$ cat src/rtl/crash_course_cpu_control.sv
// Fetch/decode/sequencing front end of the crash-course CPU: owns the PC, fetches
// 16-bit instructions over valid/ready, decodes them and resolves jumps/branches.
module crash_course_cpu_control #(
  parameter logic [7:0] RESET_PC = 8'h00
) (
  input  logic        clk,
  input  logic        sync_rst,
  input  logic        clk_en,
  input  logic        system_enabled,
  output logic        instr_req_valid,
  input  logic        instr_req_ready,
  output logic [7:0]  instr_addr,
  input  logic        instr_resp_valid,
  input  logic [15:0] instr_data,
  input  logic [1:0]  flag_register,
  output logic [3:0]  reg_a_addr,
  output logic [3:0]  reg_b_addr,
  output logic [3:0]  reg_c_addr,
  output logic [7:0]  immediate,
  output logic [3:0]  opcode,
  output logic        reg_a_write_enable,
  output logic        mem_write_enable,
  output logic        halted
);

  typedef enum logic [2:0] {
    S_IDLE,
    S_FETCH,
    S_WAIT,
    S_EXEC,
    S_HALTED
  } state_t;

  state_t      state_q, state_d;
  logic [7:0]  pc_q, pc_d;
  logic [15:0] ir_q, ir_d;
  logic        req_valid_q, req_valid_d;
  logic        reg_we_q, reg_we_d;
  logic        mem_we_q, mem_we_d;
  logic        halted_q, halted_d;

  // ALU, LOADI and LOAD opcodes write reg_a; STORE (0x3) and control ops do not.
  function automatic logic writes_reg(input logic [3:0] op);
    writes_reg = (op <= 4'hB) && (op != 4'h3);
  endfunction

  function automatic logic [7:0] next_pc(input logic [15:0] ir,
                                         input logic [7:0]  pc,
                                         input logic [1:0]  flags);
    logic [7:0] target;
    logic [7:0] seq;
    target = ir[7:0];
    seq    = pc + 8'd1;
    case (ir[15:12])
      4'hC:    next_pc = target;
      4'hD:    next_pc = flags[0] ? target : seq;
      4'hE:    next_pc = flags[1] ? target : seq;
      default: next_pc = seq;
    endcase
  endfunction

  always_comb begin
    state_d = state_q;
    pc_d    = pc_q;
    ir_d    = ir_q;
    case (state_q)
      S_IDLE: begin
        if (system_enabled) state_d = S_FETCH;
      end
      S_FETCH: begin
        if (instr_req_ready) state_d = S_WAIT;
      end
      S_WAIT: begin
        if (instr_resp_valid) begin
          ir_d    = instr_data;
          state_d = S_EXEC;
        end
      end
      S_EXEC: begin
        pc_d = next_pc(ir_q, pc_q, flag_register);
        if (ir_q[15:12] == 4'hF)  state_d = S_HALTED;
        else if (system_enabled)  state_d = S_FETCH;
        else                      state_d = S_IDLE;
      end
      default: begin
        state_d = state_q;
      end
    endcase

    // Outputs are decoded from the next state so they come straight off flops.
    req_valid_d = (state_d == S_FETCH);
    reg_we_d    = (state_d == S_EXEC) && writes_reg(ir_d[15:12]);
    mem_we_d    = (state_d == S_EXEC) && (ir_d[15:12] == 4'h3);
    halted_d    = (state_d == S_HALTED);
  end

  always_ff @(posedge clk) begin
    if (!sync_rst) begin
      state_q     <= S_IDLE;
      pc_q        <= RESET_PC;
      ir_q        <= 16'h0000;
      req_valid_q <= 1'b0;
      reg_we_q    <= 1'b0;
      mem_we_q    <= 1'b0;
      halted_q    <= 1'b0;
    end else if (clk_en) begin
      state_q     <= state_d;
      pc_q        <= pc_d;
      ir_q        <= ir_d;
      req_valid_q <= req_valid_d;
      reg_we_q    <= reg_we_d;
      mem_we_q    <= mem_we_d;
      halted_q    <= halted_d;
    end
  end

  assign instr_req_valid    = req_valid_q;
  assign instr_addr         = pc_q;
  assign opcode             = ir_q[15:12];
  assign reg_a_addr         = ir_q[11:8];
  assign reg_b_addr         = ir_q[7:4];
  assign reg_c_addr         = ir_q[3:0];
  assign immediate          = ir_q[7:0];
  assign reg_a_write_enable = reg_we_q;
  assign mem_write_enable   = mem_we_q;
  assign halted             = halted_q;

endmodule

$ cat config.mk
export PLATFORM = ihp-sg13g2
export DESIGN_NAME = crash_course_cpu_control
export DESIGN_NICKNAME = d
export VERILOG_FILES = /design/src/rtl/crash_course_cpu_control.sv
export SDC_FILE = /design/constraint.sdc
export NUM_CORES = 1
export LEC_CHECK = 0
export CAP_MARGIN = 20
export CORE_AREA = 18 18 94 97
export CTS_BUF_LIST = sg13g2_buf_8 sg13g2_buf_16
export DETAILED_ROUTE_END_ITERATION = 8
export DIE_AREA = 0 0 112 115
export DONT_BUFFER_PORTS = 1
export PLACE_DENSITY = 0.77
export SETUP_SLACK_MARGIN = 0.1
export SYNTH_ARGS = -nofsm -noshare
export SYNTH_HDL_FRONTEND = slang
export SYNTH_SLANG_ARGS = --single-unit
$ cat constraint.sdc
create_clock -name clk -period 1 [get_ports clk]
set_input_delay 0.2 -clock clk [delete_from_list [all_inputs] [get_ports clk]]
set_output_delay 0.2 -clock clk [all_outputs]
set_load 0.005 [all_outputs]
==> run metrics <==
status finished, violations left; violations in the final reports setup timing; pwr dens 763 nW/µm²; Synth Register Bits 31; final worst slack -0.00714 ns; Crit path largest cell delay 0.19 ns; vias in the first global route 1509; Metal4 wire len 121 µm; worst r2r src ir_q[13]$_SDFFE_PN0P_; Vias/cell 5.85; Worst Reg2Reg Path Length in Cells 7; RSZ-0062 raised after global routing yes; clk sinks 31; Hold Path Stages 1; Max-slew headroom 91.6%; Clk pwr share 36.5%; switching share of power 15.5%; first-pass GRT wire length 9.90 mm; reg2reg setup slack -0.007 ns; worst hold path type in -> reg; Root Driver buf_8; CP max FO 8; Critical Path Sink Type flip-flop; core area around 5700 µm²; leakage power 141 nW; RR Endpoint instr_addr[3]$_SDFFE_PN0P_; min-delay src sync_rst; fmax 0.993 GHz; Worst EP arrival 1.05 ns; Wirelength per Cell around 25 µm; Synth Cell Area 3110 µm²; TritonCTS clock tree built; Detail Route Antenna Nets 0; gpl congestion 0.521; dominant cell type by area after synthesis dfrbpq_1; die width about 110 µm; Core Util, Final 66.3%; Data required, critical path 1.04 ns; WL final 6.21 mm; Internal 0.00244 W; YS warnings 1; fillers 278; fin. max-slew vios 0; Clk Latency, worst-skew pair between 0.15 and 0.2 ns; slew of the pin with the lowest slew margin between 0.2 and 0.25 ns; sequential area share after synthesis 48.8%; largest net degree at the start of global routing 29; Initial Util 54.6%; period utilisation layout 101%; Congestion Overflow GR 0; post-synthesis cell type count 28; CTS max path bufs 2; worst vdd ir 0.00877 V; critical-path cell list nor2b_1 -> o21ai_1 -> buf_2 -> buf_8 -> a22oi_1 -> o21ai_1 -> o21ai_1; Area growth syn-to-layout 21.4%; site row count 20; syn_area_per_cell 16.5 µm²; max-fanout violation count 0; cells after synthesis about 190; Final Setup Violations 2; CP Launch Type flip-flop; initial antenna violation count 0; ANT cells 0; # Taps 0; Max Cap Violations 0; clock-pin slew on the worst setup and hold paths 0.03 ns; min Tclk post-route 1.01 ns; worst hold endpoint ir_q[7]$_SDFFE_PN0P_; Fin Clk Skew 0.00309 ns; DRT Pass-1 Iters 4; Seq pwr share 59.7%; CP Class reg -> reg; share of cells above drive strength 1 15.3%; Comb power frac 3.8%; Final HPWL DP 4.82 mm; GRT Util Overall 7.17%; worst slack at placement -0.0290 ns; Final #Nets 267; Worst path slowest cell dfrbpq_2; DRC 0; Metal3 wire len about 2.7 mm; post-synth top area share 48.8%; 1st-iter DRT viols 54; CTS Buf Count 9; total net switching power 0.000446 W; Synth area leaders dfrbpq_1, mux2_1, and2_1, a21oi_1, o21ai_1; IO buf count 0; H-tree levels 3; Metal2 wire length between 3 and 4 mm; via count 1450; Crit path top cell by count o21ai_1; Die H roughly 120 µm; final hold vios 0; IO Pins 60; Die ar. between 10000 and 15000 µm²
==> worst max-delay path, delay by kind of cell (launching register included) <==
family | cells | cell delay (ns)
buf+inv | 2 | 0.24
flops | 1 | 0.19
compound gates | 4 | 0.38
simple gates | 1 | 0.07
==> layout by cell type, fill, tap and decap left out, drive strengths merged <==
cell,instances
buf,40
tiehi,31
dfrbpq,31
and2,25
a21oi,22
o21ai,18
inv,18
mux2,17
nor2,9
nand2,7
nand3,5
nand2b,4
a22oi,4
and4,3
nor4,3
nand4,2
a21o,2
a221oi,2
nor3,2
nor2b,1
and3,1
nand3b,1
==> cells by family after synthesis <==
family | synth area share [%]
buffers and inverters | 7.46
and+or+nand+nor | 18.8
muxes | 9.91
other | 0.233
DFF | 48.8
AOI/OAI and AO/OA | 14.8
==> how the worst max path moves through the flow <==
stage                                            end                  startpoint  slack [ns]
after detailed placement  instr_addr[3]$_SDFFE_PN0P_       ir_q[13]$_SDFFE_PN0P_       -0.03
after global routing      instr_addr[3]$_SDFFE_PN0P_       ir_q[13]$_SDFFE_PN0P_       -0.08
after floorplan                ir_q[12]$_SDFFE_PN0P_     state_q[0]$_SDFFE_PN0P_        0.06
after CTS                 instr_addr[7]$_SDFFE_PN0P_  instr_addr[3]$_SDFFE_PN0P_       0.002
final                     instr_addr[3]$_SDFFE_PN0P_       ir_q[13]$_SDFFE_PN0P_      -0.007
after global placement    instr_addr[4]$_SDFFE_PN0P_       ir_q[13]$_SDFFE_PN0P_       -0.02
==> area by class of cell <==
cell class	count	area, µm²	area share [%]
sequential	31	1530	40.5
clock inverter	7	38.1	1.01
tie	31	225	5.95
timing repair buffer	31	301	7.97
multi-input combinational	128	1400	37.0
clock buffer	9	212	5.62
inverter	11	72.6	1.92
==> what timing repair did <==
item                                    in CTS  in global routing
resized for setup                           13                  3
setup buffers                                6                  3
hold buffers                                 0                  0
pin swaps                                   27                 14
gates cloned                                 0                  0
endpoints found under the setup margin      25                 28
==> Yosys cell counts <==
cell and number:
nand3b_1 1, buf_1 14, nor2_1 9, and3_1 1, a21o_1 2, and4_1 3
mux2_1 17, and2_1 25, nand4_1 2, a22oi_1 4, a221oi_1 2, inv_4 1
nor4_1 2, o21ai_1 18, buf_2 1, nor3_1 2, inv_2 2, nand2_1 7
nand3_1 5, buf_8 1, nor2b_1 1, nor4_2 1, buf_4 2, a21oi_1 22
dfrbpq_1 31, tiehi 1, nand2b_1 4, inv_1 8
==> metal layers <==
metal	part of all wire [%]	vias up	GRT usage (%)
Metal5	0	-	0
Metal4	1.9	0	0
Metal3	43	37	10.6
Metal2	55	659	19.4
Metal1	-	754	-
==> sequential cells by signal, summed over array words and instances, names as in the netlist <==
signal              cells
ir_q                   16
mem_write_enable        1
reg_a_write_enable      1
halted                  1
state_q                 3
instr_addr              8
instr_req_valid         1
==> power groups by stage <==
stage | logic [W] | clock network, W | registers (W)
after floorplan | 0.0000863 | 0 | 0.00173
after global placement | 0.0000885 | 0 | 0.00174
after detailed placement | 0.0000924 | 0 | 0.00174
after CTS | 0.000102 | 0.00107 | 0.00172
after global routing | 0.000120 | 0.00113 | 0.00173
final | 0.000109 | 0.00105 | 0.00172
==> metrics by stage <==
step / instance area (µm²) / instances / TNS [ns] / power [W] / hold slack [ns]
detailed placement: 3380 / 223 / -0.0919 / 0.00183 / 0.304
CTS: 3740 / 245 / 0 / 0.00290 / 0.131
global route: 3780 / 248 / -0.707 / 0.00297 / 0.125
floorplan: 3390 / 219 / 0 / 0.00182 / 0.279
finish: 3780 / 248 / -0.0120 / 0.00289 / 0.127
global placement: 3380 / 223 / -0.0461 / 0.00183 / 0.304
(Power assumes the default switching activity.)
